File: config.mk
export PLATFORM = ihp-sg13g2
export DESIGN_NAME = des_key_scheduler
export DESIGN_NICKNAME = d
export VERILOG_FILES = /design/src/rtl/des_key_scheduler.sv
export SDC_FILE = /design/constraint.sdc
export NUM_CORES = 1
export LEC_CHECK = 0
export BUFFER_PORTS_ARGS = -buffer_cell sg13g2_buf_2
export CELL_PAD_IN_SITES_DETAIL_PLACEMENT = 0
export CELL_PAD_IN_SITES_GLOBAL_PLACEMENT = 1
export CORE_MARGIN = 35
export CORE_UTILIZATION = 35
export CTS_BUF_LIST = sg13g2_buf_8
export CTS_CLUSTER_DIAMETER = 60
export DETAILED_ROUTE_END_ITERATION = 8
export HOLD_SLACK_MARGIN = 0.08
export PLACE_DENSITY_LB_ADDON = 0.08
export SLEW_MARGIN = 0
export SYNTH_ARGS = -nofsm -noshare
export SYNTH_HDL_FRONTEND = slang
export SYNTH_SLANG_ARGS = --single-unit
export TNS_END_PERCENT = 100
File: constraint.sdc
create_clock -name i_clk -period 2.8 [get_ports i_clk]
set_input_delay 0.84 -clock i_clk [delete_from_list [all_inputs] [get_ports i_clk]]
set_output_delay 0.84 -clock i_clk [all_outputs]
set_load 0.03 [all_outputs]
File: src/rtl/des_key_scheduler.sv
// DES key schedule: PC-1 on key accept, then one PC-2 subkey per handshake (K1..K16 or K16..K1).
// First subkey the cycle after accept; a subkey is held while i_subkey_ready=0; keys are taken only in IDLE.
module des_key_scheduler #(
    parameter bit CHECK_PARITY = 1'b1,
    parameter bit PARITY_ODD   = 1'b1
) (
    input  logic        i_clk,
    input  logic        i_rst_n,
    input  logic        i_key_valid,
    output logic        o_key_ready,
    input  logic [63:0] i_key,
    input  logic        i_decrypt,
    output logic        o_subkey_valid,
    input  logic        i_subkey_ready,
    output logic [47:0] o_subkey,
    output logic [3:0]  o_round,
    output logic        o_last,
    output logic        o_parity_err,
    input  logic        i_flush
);

    typedef enum logic {IDLE = 1'b0, RUN = 1'b1} state_t;

    localparam int PC1_TBL [56] = '{
        57, 49, 41, 33, 25, 17,  9,  1, 58, 50, 42, 34, 26, 18,
        10,  2, 59, 51, 43, 35, 27, 19, 11,  3, 60, 52, 44, 36,
        63, 55, 47, 39, 31, 23, 15,  7, 62, 54, 46, 38, 30, 22,
        14,  6, 61, 53, 45, 37, 29, 21, 13,  5, 28, 20, 12,  4};

    localparam int PC2_TBL [48] = '{
        14, 17, 11, 24,  1,  5,  3, 28, 15,  6, 21, 10,
        23, 19, 12,  4, 26,  8, 16,  7, 27, 20, 13,  2,
        41, 52, 31, 37, 47, 55, 30, 40, 51, 45, 33, 48,
        44, 49, 39, 56, 34, 53, 46, 42, 50, 36, 29, 32};

    // Table entries use FIPS numbering: bit 1 is the MSB of the vector.
    function automatic logic [55:0] pc1(input logic [63:0] k);
        logic [55:0] o;
        o = '0;
        for (int i = 0; i < 56; i++) o[6'(55 - i)] = k[6'(64 - PC1_TBL[i])];
        return o;
    endfunction

    function automatic logic [47:0] pc2(input logic [55:0] cd);
        logic [47:0] o;
        o = '0;
        for (int i = 0; i < 48; i++) o[6'(47 - i)] = cd[6'(56 - PC2_TBL[i])];
        return o;
    endfunction

    function automatic logic [27:0] rotl28(input logic [27:0] x, input logic one);
        return one ? {x[26:0], x[27]} : {x[25:0], x[27:26]};
    endfunction

    function automatic logic [27:0] rotr28(input logic [27:0] x, input logic one);
        return one ? {x[0], x[27:1]} : {x[1:0], x[27:2]};
    endfunction

    state_t      r_state;
    state_t      w_state_nxt;
    logic [27:0] r_c;
    logic [27:0] r_d;
    logic [3:0]  r_round;
    logic        r_dec;
    logic        r_perr;

    logic [55:0] w_pc1;
    logic [27:0] w_c0;
    logic [27:0] w_d0;
    logic        w_accept;
    logic        w_hs;
    logic        w_advance;
    logic [3:0]  w_shift_idx;
    logic        w_one;
    logic [7:0]  w_byte_bad;
    logic        w_perr;

    assign o_key_ready    = (r_state == IDLE);
    assign o_subkey_valid = (r_state == RUN);
    assign o_subkey       = pc2({r_c, r_d});
    assign o_round        = r_round;
    assign o_last         = ((r_round == 4'd15) & ~r_dec) | ((r_round == 4'd0) & r_dec);
    assign o_parity_err   = CHECK_PARITY ? r_perr : 1'b0;

    assign w_accept  = i_key_valid & o_key_ready;
    assign w_hs      = o_subkey_valid & i_subkey_ready;
    assign w_advance = w_hs & ~o_last & ~i_flush;

    assign w_pc1 = pc1(i_key);
    assign w_c0  = w_pc1[55:28];
    assign w_d0  = w_pc1[27:0];

    // Single-bit rotations belong to rounds 1, 2, 9, 16 (counter values 0, 1, 8, 15).
    // Encrypt moves into round counter+2; decrypt undoes round counter+1.
    assign w_shift_idx = r_dec ? r_round : r_round + 4'd1;
    assign w_one = (w_shift_idx == 4'd0) | (w_shift_idx == 4'd1) |
                   (w_shift_idx == 4'd8) | (w_shift_idx == 4'd15);

    genvar g;
    for (g = 0; g < 8; g++) begin : g_par
        assign w_byte_bad[g] = (^i_key[8*g +: 8]) != PARITY_ODD;
    end
    assign w_perr = CHECK_PARITY ? |w_byte_bad : 1'b0;

    always_comb begin
        w_state_nxt = r_state;
        case (r_state)
            IDLE:    if (i_key_valid) w_state_nxt = RUN;
            RUN:     if (i_flush || (w_hs && o_last)) w_state_nxt = IDLE;
            default: w_state_nxt = IDLE;
        endcase
    end

    always_ff @(posedge i_clk or negedge i_rst_n) begin
        if (!i_rst_n) begin
            r_state <= IDLE;
        end else begin
            r_state <= w_state_nxt;
        end
    end

    always_ff @(posedge i_clk or negedge i_rst_n) begin
        if (!i_rst_n) begin
            r_c     <= '0;
            r_d     <= '0;
            r_round <= '0;
            r_dec   <= 1'b0;
            r_perr  <= 1'b0;
        end else if (w_accept) begin
            r_c     <= i_decrypt ? w_c0 : rotl28(w_c0, 1'b1);
            r_d     <= i_decrypt ? w_d0 : rotl28(w_d0, 1'b1);
            r_round <= i_decrypt ? 4'd15 : 4'd0;
            r_dec   <= i_decrypt;
            r_perr  <= w_perr;
        end else if (w_advance) begin
            r_c     <= r_dec ? rotr28(r_c, w_one) : rotl28(r_c, w_one);
            r_d     <= r_dec ? rotr28(r_d, w_one) : rotl28(r_d, w_one);
            r_round <= r_dec ? r_round - 4'd1 : r_round + 4'd1;
        end
    end

endmodule

==> Word-level counts from Yosys, hierarchy flattened <==
Cells that the tools add are included.
{ "classes": {"n_addsub": 2, "reduce_logical": 14, "n_eq_ne": 4, "muxes": 20, "n_bitwise": 22} }
{ "ops": {"columns": ["op", "count"], "rows": [
  ["$mux W28", 11],
  ["$reduce_xor A8 Y1", 8],
  ["$mux W4", 5],
  ["$eq A4 B4 Y1 const B", 3],
  ["$not A1 Y1", 12],
  ["$logic_not A4 Y1", 2],
  ["$reduce_or A8 Y1", 1],
  ["$and A1 B1 Y1", 6],
  ["$mux W5", 1],
  ["$add A4 B1 Y4 const B", 1],
  ["$eq A4 B1 Y1 const B", 1],
  ["$or A1 B1 Y1", 4],
  ["$sub A4 B1 Y4 const B", 1],
  ["$mux W1", 2],
  ["$pmux W1 S2", 1],
  ["$reduce_bool A2 Y1", 1],
  ["$logic_and A1 B1 Y1", 1],
  ["$logic_or A1 B1 Y1", 1]
]} }
{ "word_totals": {"regBits": 63, "out_inout_bits": 56, "wordCells": 68, "input_bits": 70} }

==> Longest topological paths before layout <==
Gate-level depths: netlist (run 1).
{ "depth": {"ltp_word": 10, "ltp_mapped": 10, "ltp_nobuf": 6} }

==> Worst setup path before layout (run 1) <==
No wires, ideal clock.
{ "synth_timing": {"path_type": "input to register", "from": "in i_key_valid", "to": "reg r_d[10]", "required_time_ns": 2.661, "path_stages": 6, "path_buffers": 2, "arrival_ns": 1.462, "slack_ns": 1.199, "cell_sequence": "nor2b_1 -> buf_1 -> or2_2 -> buf_4 -> nor2_1 -> a221oi_1"} }
{ "synth_via": {"elab_chain_len": 2, "elab_cells_between_ends": 3, "cone_classes": "mux (1); bitwise (1); reduce/logical (1)"} }
{ "synth_rtl": {"columns": ["item", "line_no", "text"], "rows": [
  ["start, declared", "9", "input logic i_key_valid,"],
  ["$and A1 B1 Y1 *", "85", "assign w_accept = i_key_valid & o_key_ready;"],
  ["$mux W28 / $reduce_bool A2 Y1 (equally long branches)", null, null],
  ["end signal, assigned", "131", "r_d <= i_decrypt ? w_d0 : rotl28(w_d0, 1'b1);"],
  ["end signal, assigned", "137", "r_d <= r_dec ? rotr28(r_d, w_one) : rotl28(r_d, w_one);"],
  ["end, declared", "62", "logic [27:0] r_d;"]
]} }
Every way passes the cells marked *; elsewhere a longest branch is shown, timed or not.
A chain may end at the register's enable or synchronous reset.

==> Final worst setup path (run 1) <==
{ "layout_timing": {"from": "reg r_round[3] (netlist: o_round[3])", "to": "reg r_c[23]"} }
{ "layout_via": {"elab_chain_len": 10, "elab_cells_between_ends": 23, "cone_classes": "add/sub (1); eq/ne (4); mux (6); bitwise (9); reduce/logical (3)"} }
{ "layout_rtl": {"columns": ["item", "line_no", "text"], "rows": [
  ["start, declared", "63", "logic [3:0] r_round;"],
  ["start signal, assigned", "132", "r_round <= i_decrypt ? 4'd15 : 4'd0;"],
  ["start signal, assigned", "138", "r_round <= r_dec ? r_round - 4'd1 : r_round + 4'd1;"],
  ["$add A4 B1 Y4", "95", "assign w_shift_idx = r_dec ? r_round : r_round + 4'd1;"],
  ["$mux W4", "95", null],
  ["$eq A4 B1 Y1 / $logic_not A4 Y1 (equally long branches)", "96", "assign w_one = (w_shift_idx == 4'd0) | (w_shift_idx == 4'd1) |"],
  ["$or A1 B1 Y1 (2 in a row)", "96", null],
  ["$or A1 B1 Y1", "97", "(w_shift_idx == 4'd8) | (w_shift_idx == 4'd15);"],
  ["$mux W28 (on tied branches)", "52, 56", null],
  ["$mux W28", "136", "r_c <= r_dec ? rotr28(r_c, w_one) : rotl28(r_c, w_one);"],
  ["$mux W28", "135", "end else if (w_advance) begin"],
  ["$mux W28", "129", "end else if (w_accept) begin"],
  ["end signal, assigned", "130", "r_c <= i_decrypt ? w_c0 : rotl28(w_c0, 1'b1);"],
  ["end signal, assigned", "136", null],
  ["end, declared", "61", "logic [27:0] r_c;"]
]} }
Parallel ways exist; a longest one is shown, timed or not. The select of a mux whose other input is x is not followed.

==> results of run 1 <==
==> how the worst max path moves through the flow <==
| stage | slack (ns) | to | cells past startpoint | from |
|---|---|---|---|---|
| 2_1_floorplan | 1.20 | r_d[10] | 6 | i_key_valid |
| 3_3_place_gp | 0.72 | r_d[25] | 7 | i_key_valid |
| 3_5_place_dp | 0.73 | r_d[25] | 7 | i_key_valid |
| 4_1_cts | 0.88 | r_c[23] | 8 | o_round[3] |
| 5_1_grt | 0.76 | r_c[1] | 9 | o_round[3] |
| 6_report | 0.89 | r_c[23] | 8 | o_round[3] |
==> flip-flops by register name, indices dropped and copies added (netlist names) <==
| name | cells |
|---|---|
| r_c | 28 |
| r_dec | 1 |
| r_d | 28 |
| o_parity_err | 1 |
| o_round | 4 |
| o_subkey_valid | 1 |
==> synthesized netlist by cell type (8+ instances only) <==
cell | number | area share
nor2_1 | 17 | 0.013
dfrbpq_1 | 63 | 0.33
buf_1 | 66 | 0.052
mux4_1 | 36 | 0.15
a22oi_1 | 30 | 0.035
nand2b_1 | 13 | 0.013
buf_2 | 8 | 0.0078
inv_1 | 11 | 0.0065
buf_8 | 10 | 0.025
o21ai_1 | 53 | 0.052
xnor2_1 | 56 | 0.088
a21oi_1 | 10 | 0.0098
a221oi_1 | 12 | 0.019
mux2_1 | 42 | 0.082
nand2_1 | 78 | 0.061
==> cell type report <==
type	instances	area [um^2]
Sequential cell	63	3090
Clock inverter	1	5.44
Fill cell	1632	15600
Timing Repair Buffer	168	1410
Tie cell	22	160
Inverter	11	59.9
Clock buffer	17	401
Multi-Input combinational cell	368	5070
==> routing by layer <==
| metal | global-route usage | share of wire | vias to the layer above |
|---|---|---|---|
| Metal2 | 0.145 | 0.55 | 1893 |
| Metal3 | 0.0916 | 0.44 | 53 |
| Metal5 | 0 | 0 | - |
| Metal1 | - | - | 2138 |
| Metal4 | 0.000157 | 0.016 | 0 |
==> cell families after synthesis <==
logic type             Yosys count  share of synthesized area
AND/OR/NAND/NOR                123                      0.105
other                            1                   0.000784
AO/OA/AOI/OAI                  106                      0.117
flip-flops                      63                      0.334
XOR/XNOR                        61                     0.0957
buffers and inverters          101                      0.118
multiplexers                    78                      0.231
==> power by group through the flow <==
| stage | sequential [W] | clock [W] | combinational [W] |
|---|---|---|---|
| 2_1_floorplan | 0.00168 | 0 | 0.00187 |
| 3_3_place_gp | 0.00178 | 0 | 0.00200 |
| 3_5_place_dp | 0.00178 | 0 | 0.00200 |
| 4_1_cts | 0.00178 | 0.000729 | 0.00200 |
| 5_1_grt | 0.00181 | 0.000766 | 0.00213 |
| 6_report | 0.00176 | 0.000719 | 0.00198 |
==> metrics by stage <==
stage               total power [W]  hold slack (ns)   util
floorplan                   0.00355            0.301      -
CTS                         0.00451            0.313  0.396
global placement            0.00378            0.302  0.380
detailed placement          0.00378            0.305  0.380
finish                      0.00446            0.308  0.396
global route                0.00470            0.325  0.396
==> critical path: stages (launching register included) <==
cell	delay, ns
dfrbpq_1	0.23
nor2b_2	0.14
o21ai_1	0.08
mux2_1	0.27
buf_1	0.25
buf_1	0.37
mux4_1	0.34
nand2_1	0.06
o21ai_1	0.05
==> cell usage in the layout, fill, tap and decap left out, drive strengths merged, types with 10 or more instances in the layout <==
master  count
nand2      78
inv        12
buf       185
a22oi      30
nand2b     13
a221oi     12
mux4       36
nor2       18
dfrbpq     63
o21ai      53
tielo      22
mux2       42
a21oi      10
xnor2      56
==> out/qor.yml, run 1 <==
switching_share: 0.309
grt-ovfl-total: 0
synthCells: 533
numCtsBuffers: 17
post-route-min-period_ns: 1.91
cts_num_sinks: 63
n_tap_cell: 0
worstMarginPinSlew_ns: 0.383
outcome: "finished with violations"
cts_buffer_depth: 2
ant_nets: 0
worstSkewPairLatency_ns: 0.23
fp.coreArea_um2: 25800
post-cts-setup-buffer-count: 0
dr_total_vias: 4084
hold_end: "o_parity_err"
finalNonFillerCells: 650
htree_levels: 4
p_seq_frac: 0.395
holdCritStartpoint: "o_parity_err"
place_ws_ns: 0.731
cp.required_ns: 2.91
hold_buffers: 0
start_kind: "flip-flop"
drt_iter0_markers: 203
power.net_switching_w: 0.00138
dp.cells: 632
vias_per_cell: 6.28
gp_congestion: 0.555
routed_wl_um: 23700
vdd_drop_max_mv: 6.07
timing.final.crit_share: 0.681
io_pins: 126
die_x_um: 233
wl_metal4_um: 371
ys_seq_area_frac: 0.334
path_clk_slew_ns: 0.03
hold_violations: 0
drv_fanout: 1
violations: "fanout limit"
grt_max_degree: 17
die_h_um: 233
firstDrtPassIters: 4
metal2_length_um: 12900
setup_tns_ns: 0
grt_use_total: 0.0579
finalSetupViolCount: 0
reg2reg_to: "r_c[23]"
drive_gt1_frac: 0.192
cts_root_buf: "buf_8"
clockPowerShare: 0.161
detail_route.wl_per_cell_um: 36.4
cp.arrival_ns: 2.01
cts_resized: 0
yosysWarnings: 1
area_delta_synth_final_pct: 10.1
io_buffers: 103
place_area_um2: 9790
dpl.hpwl_um: 19500
wl_metal3_um: 10400
drv_cap: 0
drc: 0
fmax_ghz: 0.524
cts_tree: "built"
slew_violations: 0
hp-class: "reg2reg"
crit_path_max_fanout: 8
fin_ws_ns: 0.893
synth_ff_type: "dfrbpq_1"
synth_cell_types: 29
synth_area_per_cell_um2: 17.4
synth_seq_cells: 63
start_util: 0.359
reg2reg_depth: 8
power_density_nw_per_um2: 438
finClkSkew_ns: 0.00543
grt_pass1_vias: 4446
reg2reg_slack_ns: 0.89
p_int_w: 0.00309
synth_area_um2: 9260
crit_type: "reg2reg"
fin_area_um2: 10200
endpoint_kind: "flip-flop"
antenna_cells: 0
grt_first_pass_wirelength_um: 35000
r2r_start: "o_round[3]"
hold_depth: 1
grt_antenna_before_repair: 0
row_count: 42
p_leak_nw: 1020
rsz0062_at_grt: "no"
slew_headroom: 0.847
share_comb_of_total_power: 0.444
dieArea_um2: 54100
finalNetCount: 721
Power figures use the tool's default switching activity.
==> inputs of run 2 (changes only) <==
==> constraint.sdc (replaced) <==
create_clock -name i_clk -period 1.9 [get_ports i_clk]
set_input_delay 0.57 -clock i_clk [delete_from_list [all_inputs] [get_ports i_clk]]
set_output_delay 0.57 -clock i_clk [all_outputs]
set_load 0.03 [all_outputs]
==> run 2 against run 1 <==
Effect of this change:
- the flow still finishes with violations (fanout limit)
- clock-buffer cell count is the same
- non-clock buffer count grew 10
- clock skew shrank 0.00058 ns
- design area grew 2.4%
- first-iteration DRC count shrank 14%
- critical endpoint is now r_d[13]
==> out/qor.yml, run 2 (synthesis results as in run 1) <==
n_tap_cell: 0  # unchanged
drv_fanout: 1  # unchanged
hold_depth: 1  # unchanged
post-cts-setup-buffer-count: 0  # unchanged
die_h_um: 233  # unchanged
slew_headroom: 0.858  # +0.0106
antenna_cells: 0  # unchanged
fp.coreArea_um2: 25800  # unchanged
dp.cells: 642  # +1.6%
cts_root_buf: "buf_8"
path_depth: 9  # +1
crit_chain: "nor2b_2 > o21ai_1 > mux2_1 > buf_8 > buf_2 > buf_4 > mux4_1 > nand2_1 > o21ai_1"
start_util: 0.359  # unchanged
cp.arrival_ns: 1.83  # -0.18 ns
timing.final.crit_share: 0.904  # +0.223
dieArea_um2: 54100  # unchanged
ff_latch_area_um2: 3090  # unchanged
ant_nets: 0  # unchanged
io_pins: 126  # unchanged
grt_antenna_before_repair: 0  # unchanged
hold_violations: 0  # unchanged
hold_end: "o_parity_err"
path_clk_slew_ns: 0.03  # about the same
drc: 0  # unchanged
reg2reg_depth: 9  # +1
htree_levels: 4  # unchanged
p_seq_frac: 0.385  # -0.010
endpoint_kind: "flip-flop"
power.net_switching_w: 0.00205  # +49%
finalSetupViolCount: 0  # unchanged
share_comb_of_total_power: 0.462  # +0.018
cts_tree: "built"
grt_use_total: 0.0576  # -0.000297
grt_pass1_vias: 4461  # +0.34%
cp.required_ns: 2.01  # -0.90 ns
setup_tns_ns: 0  # unchanged
dpl.hpwl_um: 19400  # -0.10%
grt-ovfl-total: 0  # unchanged
dr_total_vias: 4134  # +1.2%
reg2reg_to: "r_d[13]"
grt_first_pass_wirelength_um: 34700  # -0.88%
hold_buffers: 0  # unchanged
cp_slowest_stage_delay_ns: 0.33  # -0.04 ns
drive_gt1_frac: 0.223  # +0.0304
layout_commonest_cell: "buf_2"
outcome: "finished with violations"
multiInputGateArea_um2: 5070  # unchanged
numCtsBuffers: 17  # unchanged
reg2reg_slack_ns: 0.18  # -0.71 ns
power_density_nw_per_um2: 648  # +48%
critPathTopFamily: "multiplexers"
hp-class: "reg2reg"
worstMarginPinSlew_ns: 0.356  # -0.0266 ns
start_kind: "flip-flop"
cts_resized: 0  # unchanged
firstDrtPassIters: 4  # unchanged
finClkSkew_ns: 0.00485  # -0.000577 ns
violations: "fanout limit"
post-route-min-period_ns: 1.72  # -0.189 ns
crit_path_max_fanout: 8  # unchanged
cp_slowest_cell: "mux2_1"
path_buf_inv: 3  # +1
crit_type: "reg2reg"
die_x_um: 233  # unchanged
cpMostUsedCell: "o21ai_1"
vias_per_cell: 6.26  # -0.31%
grt_max_degree: 17  # unchanged
finalNonFillerCells: 660  # +1.5%
slew_violations: 0  # unchanged
final_cell_mix: "buf_2, nand2_1, dfrbpq_1, xnor2_1, o21ai_1"
io_buffers: 103  # unchanged
cts_buffer_depth: 2  # unchanged
rsz0062_at_grt: "no"
holdCritStartpoint: "o_parity_err"
fmax_ghz: 0.582  # +11%
gp_congestion: 0.559  # +0.74%
row_count: 42  # unchanged
r2r_start: "o_round[3]"
cts_num_sinks: 63  # unchanged
area_delta_synth_final_pct: 12.8
worstSkewPairLatency_ns: 0.23  # about the same
fillers: 1639  # +0.43%
p_int_w: 0.00471  # +53%
drt_iter0_markers: 175  # -14%
vdd_drop_max_mv: 5.98  # -1.5%
p_leak_nw: 1010  # -1.5%
switching_share: 0.303  # -0.00573
clockPowerShare: 0.153  # -0.008
routed_wl_um: 23600  # about the same
drv_cap: 0  # unchanged
finalNetCount: 731  # +1.4%
detail_route.wl_per_cell_um: 35.8  # -1.6%
## run 2: cell types whose count changed in the layout (fill, tap and decap cells not counted)
cell   before  now
buf_4       0    3
buf_1      64   52
buf_8      17   25
buf_2     104  115
## run 2: layer usage
metal   global-route usage  wire (um)  share of wire  vias to the layer above
Metal5                   0         29         0.0012                        -
Metal4            0.000157        279          0.012                        9
Metal3              0.0943      10600           0.45                       48
Metal2               0.141      12800           0.54                     1916
Metal1                   -          -              -                     2161
## run 2: layout make-up
cell class | count | area share
multi-input cells | 368 | 0.486
flip-flops and latches | 63 | 0.296
repair buffers | 178 | 0.158
clock buffers | 17 | 0.0384
tie cells | 22 | 0.0153
inverters | 11 | 0.00574
clock inverters | 1 | 0.000521
## run 2: metrics by stage
stage | cell area, um^2 | worst slack (ns) | hold WS (ns) | total power [W] | utilization
floorplan | 9410 | 0.569 | 0.301 | 0.00523 | -
global placement | 10000 | 0.253 | 0.306 | 0.00576 | 0.389
detailed placement | 10000 | 0.0495 | 0.308 | 0.00577 | 0.389
CTS | 10400 | 0.0477 | 0.316 | 0.00683 | 0.405
global route | 10400 | 0.0704 | 0.322 | 0.00712 | 0.405
finish | 10400 | 0.182 | 0.310 | 0.00676 | 0.405
## run 2: power by group through the flow
stage	Sequential, W	Combinational, W	Clock, W
finish	0.00260	0.00313	0.00103
global route	0.00266	0.00334	0.00111
CTS	0.00261	0.00316	0.00106
detailed placement	0.00263	0.00314	0
global placement	0.00262	0.00315	0
floorplan	0.00247	0.00276	0
## run 2: how the worst max path moves through the flow
| stage | start | endpoint | slack, ns |
|---|---|---|---|
| after detailed placement | o_round[3] | r_c[18] | 0.05 |
| after global routing | o_round[3] | r_d[25] | 0.07 |
| final | o_round[3] | r_d[13] | 0.18 |
| after floorplan | i_key_valid | r_d[10] | 0.57 |
| after CTS | o_round[3] | r_c[16] | 0.05 |
| after global placement | i_flush | r_c[18] | 0.25 |
